## src/rtl/mq_pkg.sv

```systemverilog
// mq_pkg: shared constants, context state type and initial-state helper for the MQ context manager
package mq_pkg;
    localparam int NUM_STATES = 47;
    localparam int QE_W       = 16;
    localparam int IDX_W      = 6;
    localparam int NUM_CX     = 19;
    localparam int CX_W       = 5;

    localparam logic [CX_W-1:0] CX_ZC0 = 5'd0;
    localparam logic [CX_W-1:0] CX_RL  = 5'd17;
    localparam logic [CX_W-1:0] CX_UNI = 5'd18;
    localparam logic [CX_W-1:0] CX_MAX = CX_W'(NUM_CX - 1);

    typedef struct packed {
        logic [IDX_W-1:0] idx;
        logic             mps;
    } cx_state_t;

    localparam cx_state_t ZC0_INIT = '{idx: 6'd4,  mps: 1'b0};
    localparam cx_state_t RL_INIT  = '{idx: 6'd3,  mps: 1'b0};
    localparam cx_state_t UNI_INIT = '{idx: 6'd46, mps: 1'b0};

    function automatic cx_state_t init_state(input logic [CX_W-1:0] cx);
        return (cx == CX_ZC0) ? ZC0_INIT :
               (cx == CX_RL)  ? RL_INIT  :
               (cx == CX_UNI) ? UNI_INIT : '0;
    endfunction
endpackage

```

## src/rtl/mq_prob_table.sv

```systemverilog
// mq_prob_table: combinational 47-entry MQ probability ROM (Qe, next-MPS, next-LPS, switch)
module mq_prob_table
    import mq_pkg::*;
(
    input  logic [IDX_W-1:0] idx_i,
    output logic [QE_W-1:0]  qe_o,
    output logic [IDX_W-1:0] nmps_o,
    output logic [IDX_W-1:0] nlps_o,
    output logic             switch_o
);
    localparam logic [QE_W-1:0] QE [NUM_STATES] = '{
        16'h5601, 16'h3401, 16'h1801, 16'h0AC1, 16'h0521, 16'h0221, 16'h5601, 16'h5401,
        16'h4801, 16'h3801, 16'h3001, 16'h2401, 16'h1C01, 16'h1601, 16'h5601, 16'h5401,
        16'h5101, 16'h4801, 16'h3801, 16'h3401, 16'h3001, 16'h2801, 16'h2401, 16'h2201,
        16'h1C01, 16'h1801, 16'h1601, 16'h1401, 16'h1201, 16'h1101, 16'h0AC1, 16'h09C1,
        16'h08A1, 16'h0521, 16'h0441, 16'h02A1, 16'h0221, 16'h0141, 16'h0111, 16'h0085,
        16'h0049, 16'h0025, 16'h0015, 16'h0009, 16'h0005, 16'h0001, 16'h5601};
    localparam logic [IDX_W-1:0] NMPS [NUM_STATES] = '{
        6'd1,  6'd2,  6'd3,  6'd4,  6'd5,  6'd38, 6'd7,  6'd8,  6'd9,  6'd10, 6'd11, 6'd12,
        6'd13, 6'd29, 6'd15, 6'd16, 6'd17, 6'd18, 6'd19, 6'd20, 6'd21, 6'd22, 6'd23, 6'd24,
        6'd25, 6'd26, 6'd27, 6'd28, 6'd29, 6'd30, 6'd31, 6'd32, 6'd33, 6'd34, 6'd35, 6'd36,
        6'd37, 6'd38, 6'd39, 6'd40, 6'd41, 6'd42, 6'd43, 6'd44, 6'd45, 6'd45, 6'd46};
    localparam logic [IDX_W-1:0] NLPS [NUM_STATES] = '{
        6'd1,  6'd6,  6'd9,  6'd12, 6'd29, 6'd33, 6'd6,  6'd14, 6'd14, 6'd14, 6'd17, 6'd18,
        6'd20, 6'd21, 6'd14, 6'd14, 6'd15, 6'd16, 6'd17, 6'd18, 6'd19, 6'd19, 6'd20, 6'd21,
        6'd22, 6'd23, 6'd24, 6'd25, 6'd26, 6'd27, 6'd28, 6'd29, 6'd30, 6'd31, 6'd32, 6'd33,
        6'd34, 6'd35, 6'd36, 6'd37, 6'd38, 6'd39, 6'd40, 6'd41, 6'd42, 6'd43, 6'd46};
    localparam logic [NUM_STATES-1:0] SWITCH = 47'h0000_0000_4041;

    assign qe_o     = QE[idx_i];
    assign nmps_o   = NMPS[idx_i];
    assign nlps_o   = NLPS[idx_i];
    assign switch_o = SWITCH[idx_i];
endmodule

```

## src/rtl/mq_context_manager.sv

```systemverilog
// mq_context_manager: per-context MQ probability state lookup/update with code-block init sweep
module mq_context_manager
    import mq_pkg::*;
(
    input  logic             clk_i,
    input  logic             rst_ni,
    input  logic             init_i,
    output logic             init_done_o,
    input  logic             in_valid_i,
    output logic             in_ready_o,
    input  logic [CX_W-1:0]  in_cx_i,
    input  logic             in_d_i,
    output logic             out_valid_o,
    input  logic             out_ready_i,
    output logic [QE_W-1:0]  out_qe_o,
    output logic             out_mps_o,
    output logic [CX_W-1:0]  out_cx_o,
    output logic [IDX_W-1:0] out_idx_o
);
    localparam logic ST_RUN  = 1'b0;
    localparam logic ST_INIT = 1'b1;

    logic             state_q, state_d;
    logic [CX_W-1:0]  cnt_q, cnt_d;
    cx_state_t        ctx_q [NUM_CX];
    cx_state_t        ctx_d [NUM_CX];
    logic             valid_q, valid_d;
    logic [QE_W-1:0]  qe_q, qe_d;
    logic             mps_q, mps_d;
    logic [CX_W-1:0]  cx_q, cx_d;
    logic [IDX_W-1:0] idx_q, idx_d;
    logic             done_q, done_d;

    cx_state_t        ent, upd;
    logic             cx_ok, hit, accept, sw;
    logic [QE_W-1:0]  qe;
    logic [IDX_W-1:0] nmps, nlps;

    mq_prob_table u_table (
        .idx_i   (ent.idx),
        .qe_o    (qe),
        .nmps_o  (nmps),
        .nlps_o  (nlps),
        .switch_o(sw)
    );

    assign cx_ok      = in_cx_i <= CX_MAX;
    assign ent        = cx_ok ? ctx_q[in_cx_i] : '0;
    assign hit        = in_d_i == ent.mps;
    assign upd        = '{idx: hit ? nmps : nlps, mps: ent.mps ^ (!hit && sw)};
    assign in_ready_o = (state_q == ST_RUN) && !init_i && (!valid_q || out_ready_i);
    assign accept     = in_valid_i && in_ready_o;

    // Next state: init sweep writes one entry per cycle, otherwise commit the accepted update
    always_comb begin
        state_d = state_q;
        cnt_d   = cnt_q;
        ctx_d   = ctx_q;
        valid_d = valid_q;
        qe_d    = qe_q;
        mps_d   = mps_q;
        cx_d    = cx_q;
        idx_d   = idx_q;
        done_d  = 1'b0;
        if (state_q == ST_INIT) begin
            ctx_d[cnt_q] = init_state(cnt_q);
            cnt_d        = cnt_q + 1'b1;
            if (cnt_q == CX_MAX) begin
                state_d = ST_RUN;
                cnt_d   = '0;
                done_d  = 1'b1;
            end
        end else if (init_i) begin
            state_d = ST_INIT;
            cnt_d   = '0;
            valid_d = 1'b0;
        end else begin
            if (valid_q && out_ready_i) valid_d = 1'b0;
            if (accept) begin
                valid_d = 1'b1;
                qe_d    = qe;
                mps_d   = hit;
                cx_d    = in_cx_i;
                idx_d   = ent.idx;
                if (cx_ok) ctx_d[in_cx_i] = upd;
            end
        end
    end

    // State registers; reset loads every context with its initial probability state
    always_ff @(posedge clk_i or negedge rst_ni) begin
        if (!rst_ni) begin
            state_q <= ST_RUN;
            cnt_q   <= '0;
            valid_q <= 1'b0;
            qe_q    <= '0;
            mps_q   <= 1'b0;
            cx_q    <= '0;
            idx_q   <= '0;
            done_q  <= 1'b0;
            for (int k = 0; k < NUM_CX; k++) ctx_q[k] <= init_state(CX_W'(k));
        end else begin
            state_q <= state_d;
            cnt_q   <= cnt_d;
            valid_q <= valid_d;
            qe_q    <= qe_d;
            mps_q   <= mps_d;
            cx_q    <= cx_d;
            idx_q   <= idx_d;
            done_q  <= done_d;
            ctx_q   <= ctx_d;
        end
    end

    // Out-of-range context ids are a protocol violation by the source
    assert property (@(posedge clk_i) disable iff (!rst_ni) accept |-> cx_ok);

    assign out_valid_o = valid_q;
    assign out_qe_o    = qe_q;
    assign out_mps_o   = mps_q;
    assign out_cx_o    = cx_q;
    assign out_idx_o   = idx_q;
    assign init_done_o = done_q;
endmodule

```

## config.mk

```make
export PLATFORM = asap7
export DESIGN_NAME = mq_context_manager
export DESIGN_NICKNAME = d
export VERILOG_FILES = /design/src/rtl/mq_pkg.sv /design/src/rtl/mq_prob_table.sv /design/src/rtl/mq_context_manager.sv
export SDC_FILE = /design/constraint.sdc
export NUM_CORES = 1
export LEC_CHECK = 0
export BUFFER_PORTS_ARGS = -buffer_cell BUFx2_ASAP7_75t_R
export CORE_ASPECT_RATIO = 0.6
export CORE_MARGIN = 1.2
export CORE_UTILIZATION = 50
export CORNER = TC
export CTS_BUF_LIST = BUFx8_ASAP7_75t_R
export DETAILED_ROUTE_END_ITERATION = 10
export PLACE_DENSITY = 0.71
export RECOVER_POWER = 50
export SYNTH_ARGS = -nofsm -noshare
export SYNTH_HDL_FRONTEND = slang
export SYNTH_SLANG_ARGS = --single-unit
```

## constraint.sdc

```tcl
# times in ps, capacitances in fF
create_clock -name clk_i -period 542 [get_ports clk_i]
set_clock_uncertainty 10 [all_clocks]
set_input_delay 162.6 -clock clk_i [delete_from_list [all_inputs] [get_ports clk_i]]
set_output_delay 162.6 -clock clk_i [all_outputs]
set_load 10 [all_outputs]
```

==> results of run 1 <==
cell families (layout without fill, tap and decap cells):
family                    count (synthesis)  count (layout)  synth area share (%)
other                                     2             169                0.0575
DFF                                     167             167                  41.6
AOI/OAI and AO/OA                       382             383                  26.7
xor gates and xnor gates                  8               8                 0.844
and+or+nand+nor                         372             372                  21.9
buffers and inverters                   204             372                  8.86
area by class of cell:
cell class	instances	area, um^2
well taps	98	2.86
tie cells	169	7.39
fillers	1551	117
clock buffers	19	3.32
multi-input cells	763	75.5
repair buffers	217	20.2
flip-flops and latches	167	63.3
clock inverters	13	1.78
inverters	123	5.50
worst max path at each step:
| stage | start | slack [ps] | end | cells after the start |
|---|---|---|---|---|
| final | in_cx_i[2] | 5 | ctx_q[58] | 13 |
| after global routing | in_cx_i[0] | 0.4 | ctx_q[100] | 14 |
| after CTS | in_cx_i[2] | 17 | ctx_q[58] | 13 |
| after detailed placement | in_cx_i[2] | -51 | ctx_q[79] | 13 |
| after global placement | in_cx_i[2] | -51 | ctx_q[58] | 13 |
| after floorplan | in_cx_i[2] | -20 | ctx_q[132] | 14 |
metrics by stage:
stage                     cells  instance area, um^2
after CTS                  1567                  180
after floorplan            1302                  161
after global placement     1535                  175
after detailed placement   1535                  175
final                      1569                  180
after global routing       1569                  180
routing by layer:
metal	vias up	global-route usage, %	part of all wire (%)
M1	4408	-	-
M5	4	2.39	1.9
M4	90	5.44	19
M7	-	0	0
M3	1247	21.6	42
M6	0	0	0.047
M2	7030	34.4	37
power breakdown:
group | switching (mW) | internal (mW) | total [mW]
Sequential | 0.0751 | 0.399 | 0.474
Combinational | 0.391 | 0.284 | 0.675
Clock | 0.156 | 0.133 | 0.289
synth_stat cells, types with 14 or more instances:
master	number
AOI22x1	14
AND3x1	94
BUFx3	17
AND2x2	31
INVx1	121
OA211x2	44
BUFx6f	15
NOR2x1	92
BUFx2	39
NAND2x1	68
DFFASRHQNx1	167
AO21x1	175
AO32x1	19
OR3x1	33
OR2x2	24
OAI21x1	28
OA21x2	46
repair_timing:
| item | in CTS | in global routing |
|---|---|---|
| hold endpoints to repair | 0 | 0 |
| setup endpoints to repair | 0 | 1 |
| setup buffers | 0 | 1 |
worst max-delay path, stage by stage:
cell and delay (ps):
BUFx2 24, OR3x2 30, NOR2x1 26, BUFx3 32, OA211x2 37, OR4x1 44, AOI211x1 30, XOR2x2 44
BUFx3 28, OR4x1 33, OA22x2 32, BUFx6f 26, AO21x1 26
flip-flops by register name, indices dropped and copies added (netlist names):
name         cells
out_qe_o        14
ctx_q          133
cnt_q            5
out_cx_o         5
init_done_o      1
out_valid_o      1
out_idx_o        6
out_mps_o        1
state_q          1
==> results.toml, run 1 <==
[yosys]
synth_top_area_share_pct = 41.6
ys_top_cells_by_area = "DFFASRHQNx1 42%, AO21x1 10%, AND3x1 5.4%, NOR2x1 5.3%, NAND2x1 3.9%"
yosysTopAreaCell = "DFFASRHQNx1"
async_flop_share_pct = 100
synth_warnings = 1
syn_area_um2 = 152
yosysSeqAreaShare_pct = 41.6
ys.flop_type = "DFFASRHQNx1"
netlist_instances = 1135
ys_types = 43
syn_area_per_cell_um2 = 0.134
ys_ff_latch = 167

[clock_tree]
ctsHoldBuffers = 0
cts-root-buf = "BUFx8"
path_clk_slew_ps = 20
cts_inserted_buffers = 17
tritoncts = "built"
cts-resized-gates = 0
insertion_delay_ps = 69
h-tree-depth = 4
max-clock-path-buffers = 2
cts_sinks = 167

[timing]
period_needed_ps = 537
tightest_slew_ps = 377
setup_ws_ps = 4.93
drv_slew = 70
fin_crit_sh_pct = 99.1
rsz0062_at_grt = "false"
finalHoldViolCount = 0
max_slew_margin_pct = -17.8
final.setup.tns_ps = 0
max_freq_mhz = 1860
setup_viol = 0
whs_ps = 47.3

[cells_and_area]
final_layout_size_suffix_gt1_share_pct = 29.6
post-route-util_pct = 60.5
layout_common_cells = "175 x AO21x1, 167 x DFFASRHQNx1, 167 x TIEHIx1"
n_antenna_cell = 0
final_common_cell = "AO21x1"
fin_nets = 1469
syn_to_final_growth_pct = 18.2

[routing]
dr_wl_m4_um = 797
first_iter_violations = 412
final_antenna_net_count = 0
routed-wl-m3_um = 1780
drt_pass1_iterations = 4
m2Wirelength_um = 1570
drc = 0
post_drt_wl_per_cell_um = 2.69
routed_wl_um = 4230
num_vias = 12800
via_per_inst = 8.14

[pwr]
power.density_nw_per_um2 = 8000
peakVddDrop_mv = 2.87
p_total_mw = 1.44
leakagePower_nw = 148

[critical_path]
startpoint_type = "input port"
worstPathRequired_ps = 589
crit_arrival_ps = 584
crit_type = "in2reg"
rr_endpoint = "ctx_q[68]"
path_max_fanout = 11
cp-end-kind = "flip-flop"
r2r_cells = 11
reg2reg_from = "ctx_q[31]"
rrSetupSlack_ps = 96

[hold_path]
hold_depth = 1
hold_path_startpoint = "out_qe_o[7]"
hold_class = "reg2reg"
hold_end = "out_qe_o[7]"

[placement]
finalWeightedCongestion = 0.638
dp_slack_ps = -51.0
port_buffers = 39
dpl.hpwl_um = 3180

[grt]
grtUsageTotal_pct = 12.9
grt_pass1_vias = 10700
gr-total-overflow = 0
grt_max_degree = 70
grt_pass1_wl_um = 6250

[floorplanning]
core_um2 = 297
pin_count = 42
die_w_um = 24.9
rows = 49
start_util_pct = 51.2
chipHeight_um = 15.9
design.die.area_um2 = 396

[flow_run]
maxCapViolations = 0

[status]
violations = "slew limit"
status = "complete, but fails checks"
No activity file was read; power rests on OpenSTA's default activity.
==> run 2: changes to the inputs <==
Settings changed: ABC_CLOCK_PERIOD_IN_PS set to 542, CORE_MARGIN 1.2 to not set.
==> results.toml, run 2 (synthesis results as in run 1) <==
[floorplanning]
rows = 49
chipHeight_um = 15.5
design.die.area_um2 = 380
die_w_um = 24.5
pin_count = 42
core_um2 = 297
start_util_pct = 51.2

[clock_tree]
h-tree-depth = 4
tritoncts = "built"
path_clk_slew_ps = 20
insertion_delay_ps = 69
cts_inserted_buffers = 17
cts-root-buf = "BUFx8"
cts_sinks = 167
max-clock-path-buffers = 2
ctsHoldBuffers = 0

[routing]
drt_pass1_iterations = 4
post_drt_wl_per_cell_um = 2.63
num_vias = 12600
routed_wl_um = 4130
first_iter_violations = 385
final_antenna_net_count = 0
via_per_inst = 8.07
drc = 0

[cells_and_area]
regMostFlops = "ctx_q"
final_common_cell = "AO21x1"
fin_nets = 1467
final_cells = 1567
layout_common_cells = "175 x AO21x1, 167 x DFFASRHQNx1, 167 x TIEHIx1"
largest_register_ffs = 133
syn_to_final_growth_pct = 18.0
n_antenna_cell = 0
final_layout_size_suffix_gt1_share_pct = 29.4

[timing]
finalHoldViolCount = 0
fin_crit_sh_pct = 98.6
final.setup.tns_ps = 0
rsz0062_at_grt = "false"
max_slew_margin_pct = 22.7
max_freq_mhz = 1870
drv_slew = 0
period_needed_ps = 534
setup_viol = 0
tightest_slew_ps = 247

[placement]
finalWeightedCongestion = 0.662
dp.cells = 1531
dpl.hpwl_um = 3130
port_buffers = 39

[grt]
grt_pass1_wl_um = 6120
use_m4_pct = 6.70
grtUsageTotal_pct = 12.9
gr-total-overflow = 0
grt_util_m2_pct = 34.0
gr-usage-m3_pct = 21.0
grt_max_degree = 54
gr-max-usage-layer = "M2"
grt_pass1_vias = 10600

[status]
status = "complete, no violations"

[critical_path]
crit_end = "ctx_q[106]"
crit_arrival_ps = 571
startpoint = "in_cx_i[0]"
reg2reg_from = "ctx_q[95]"
r2r_cells = 11
worstPathRequired_ps = 579
crit_type = "in2reg"
startpoint_type = "input port"
path_max_fanout = 12
rr_endpoint = "ctx_q[106]"
rrSetupSlack_ps = 94
cp-end-kind = "flip-flop"

[pwr]
power.density_nw_per_um2 = 7910
peakVddDrop_mv = 3.24
leakagePower_nw = 148

[flow_run]
maxCapViolations = 0

[hold_path]
hold_class = "reg2reg"
==> run 2: stage by stage <==
step                      util (%)  hold WS [ps]  worst slack (ps)  total power [mW]  area [um^2]
after floorplan                  -          46.0             -20.2             0.991          161
after global placement        58.7          47.3             -65.0              1.14          174
after detailed placement      58.7          47.7             -67.6              1.14          174
after CTS                     60.3          47.3              1.58              1.41          179
after global routing          60.4          47.9              5.96              1.46          180
final                         60.4          46.9              7.76              1.42          180
==> run 2: where the power goes <==
group          total [mW]  internal, mW  switching (mW)
Clock               0.273         0.125           0.148
Combinational       0.676         0.285           0.391
Sequential          0.470         0.399          0.0714
==> run 2: how the worst min path moves through the flow <==
stage / slack, ps / end / cells past startpoint / startpoint
floorplan: 46 / out_qe_o[6] / 1 / out_qe_o[6]
global placement: 47 / out_idx_o[2] / 1 / out_idx_o[2]
detailed placement: 48 / out_idx_o[2] / 1 / out_idx_o[2]
CTS: 47 / out_idx_o[2] / 1 / out_idx_o[2]
global route: 48 / out_idx_o[2] / 1 / out_idx_o[2]
finish: 47 / out_idx_o[2] / 1 / out_idx_o[2]
==> run 2: routing by layer <==
| metal | up-vias | wire length, um | part of all wire (%) |
|---|---|---|---|
| M1 | 4402 | - | - |
| M2 | 6848 | 1510 | 37 |
| M3 | 1287 | 1690 | 41 |
| M4 | 97 | 848 | 21 |
| M5 | 4 | 71 | 1.7 |
| M6 | 0 | 10 | 0.24 |
| M7 | - | 0 | 0 |
==> run 2: final cells by class <==
type                    count  area, um^2
repair buffers            216        20.3
clock inverters            14        1.66
flip-flops and latches    167        63.3
inverters                 123        5.50
multi-input cells         762        75.3
tie cells                 169        7.39
fillers                  1563         118
clock buffers              18        3.15
well taps                  98        2.86
==> run 2: repair_timing <==
action / 4_1_cts / 5_1_grt
hold endpoints to repair: 0 / 0
gates resized for setup: 0 / 5
setup endpoints to repair: 0 / 33
setup buffers: 0 / 2
==> run 2: critical path, cell delays in order <==
cell and delay [ps]:
BUFx4f 26, BUFx3 34, NAND2x1 10, OA211x2 40
OA21x2 26, OR5x1 62, BUFx4f 38, AND2x2 27
AOI22x1 14, OA211x2 30, OA21x2 34, BUFx3 31
AO21x1 21
==> run 3: changes to the inputs <==
Settings changed: RECOVER_POWER 50 to 25.
==> results.toml, run 3 (synthesis results as in run 1) <==
[floorplanning]
start_util_pct = 51.2
die_w_um = 24.5
pin_count = 42
core_um2 = 297
design.die.area_um2 = 380
rows = 49
chipHeight_um = 15.5

[routing]
drt_pass1_iterations = 4
post_drt_wl_per_cell_um = 2.64
num_vias = 12700
drc = 0
routed-wl-m3_um = 1690
dr_wl_m4_um = 841
dr.max_layer_used = "M6"
routed_wl_um = 4140
m2Wirelength_um = 1520
via_per_inst = 8.08
final_antenna_net_count = 0
first_iter_violations = 381

[clock_tree]
max-clock-path-buffers = 2
h-tree-depth = 4
tritoncts = "built"
path_clk_slew_ps = 20
cts-root-buf = "BUFx8"
cts_inserted_buffers = 17
cts_sinks = 167
insertion_delay_ps = 69

[grt]
gr-total-overflow = 0
grtUsageTotal_pct = 12.9
grt_pass1_wl_um = 6120
grt_pass1_vias = 10600
grt_max_degree = 54

[cells_and_area]
n_antenna_cell = 0
largest_register_ffs = 133
final_layout_size_suffix_gt1_share_pct = 29.4
multi_input_area_um2 = 75.3
regArea_um2 = 63.3
regMostFlops = "ctx_q"
fin_nets = 1467
syn_to_final_growth_pct = 18.1
fill_cells = 1564
layout_common_cells = "175 x AO21x1, 167 x DFFASRHQNx1, 167 x TIEHIx1"
final_common_cell = "AO21x1"

[pwr]
power.density_nw_per_um2 = 7900
peakVddDrop_mv = 3.25
p_total_mw = 1.42
leakagePower_nw = 148

[timing]
period_needed_ps = 533
whs_ps = 46.9
finalHoldViolCount = 0
max_slew_margin_pct = 22.7
max_freq_mhz = 1880
rsz0062_at_grt = "false"
fin_crit_sh_pct = 98.3
tightest_slew_ps = 247
setup_viol = 0
drv_slew = 0

[critical_path]
crit_type = "in2reg"
cp-end-kind = "flip-flop"
path_max_fanout = 12
startpoint_type = "input port"
crit_arrival_ps = 570
worstPathRequired_ps = 579

[flow_run]
maxCapViolations = 0

[placement]
dpl.hpwl_um = 3130
port_buffers = 39
finalWeightedCongestion = 0.662

[hold_path]
hold_class = "reg2reg"

[status]
status = "complete, no violations"
-- run 3: timing repair --
| item | in CTS | in global routing |
|---|---|---|
| resized for setup | 0 | 5 |
| hold buffers | 0 | 0 |
| setup buffers | 0 | 2 |
| setup endpoints to repair | 0 | 33 |
-- run 3: through the flow --
step | area [um^2] | worst slack (ps) | util, % | instances | setup TNS [ps]
6_report | 180 | 8.98 | 60.4 | 1567 | 0
5_1_grt | 180 | 5.96 | 60.4 | 1567 | 0
4_1_cts | 179 | 1.58 | 60.3 | 1563 | 0
3_5_place_dp | 174 | -67.6 | 58.7 | 1531 | -7469
3_3_place_gp | 174 | -65.0 | 58.7 | 1531 | -7425
2_1_floorplan | 161 | -20.2 | - | 1302 | -204
-- run 3: cell type report --
class | instances | share of cell area (%)
multi-input combinational | 762 | 41.9
clock inverter | 14 | 0.925
clock buffer | 18 | 1.75
tie | 169 | 4.11
sequential | 167 | 35.2
timing repair buffer | 216 | 11.4
inverter | 123 | 3.06
tap | 98 | 1.59
-- run 3: final timing paths --
kind / from / end / slack [ps] / cells after the start
worst max-delay path: in_cx_i[0] / ctx_q[113] / 9 / 13
worst min-delay path: out_idx_o[2] / out_idx_o[2] / 47 / 1
worst max register to register: ctx_q[95] / ctx_q[113] / 95 / 11
worst min register to register: out_idx_o[2] / out_idx_o[2] / 47 / 1
max in group asynchronous: rst_ni / ctx_q[3] / 169 / 2
min in group asynchronous: rst_ni / out_cx_o[1] / 114 / 1
-- run 3: power by group --
group | leakage (nW) | switching (mW) | total, mW | internal (mW)
Sequential | 25.9 | 0.0715 | 0.470 | 0.399
Combinational | 117 | 0.391 | 0.676 | 0.285
Clock | 5.72 | 0.148 | 0.273 | 0.125
Total | 148 | 0.610 | 1.42 | 0.809
-- run 3: routing by layer --
layer / global-route usage, % / up-vias
M5: 2.43 / 4
M3: 21.0 / 1296
M4: 6.70 / 96
M1: - / 4402
M7: 0 / -
M2: 34.0 / 6861
M6: 0.278 / 0
-- run 3: worst max-delay path: stages --
cell and delay [ps]:
BUFx4f 26, BUFx3 34, NAND2x1 10, OA211x2 40, OA21x2 26, OR5x1 62, BUFx4f 38, AND2x2 27
AOI22x1 14, OA211x2 30, OA21x2 34, BUFx3 31, AO21x1 21
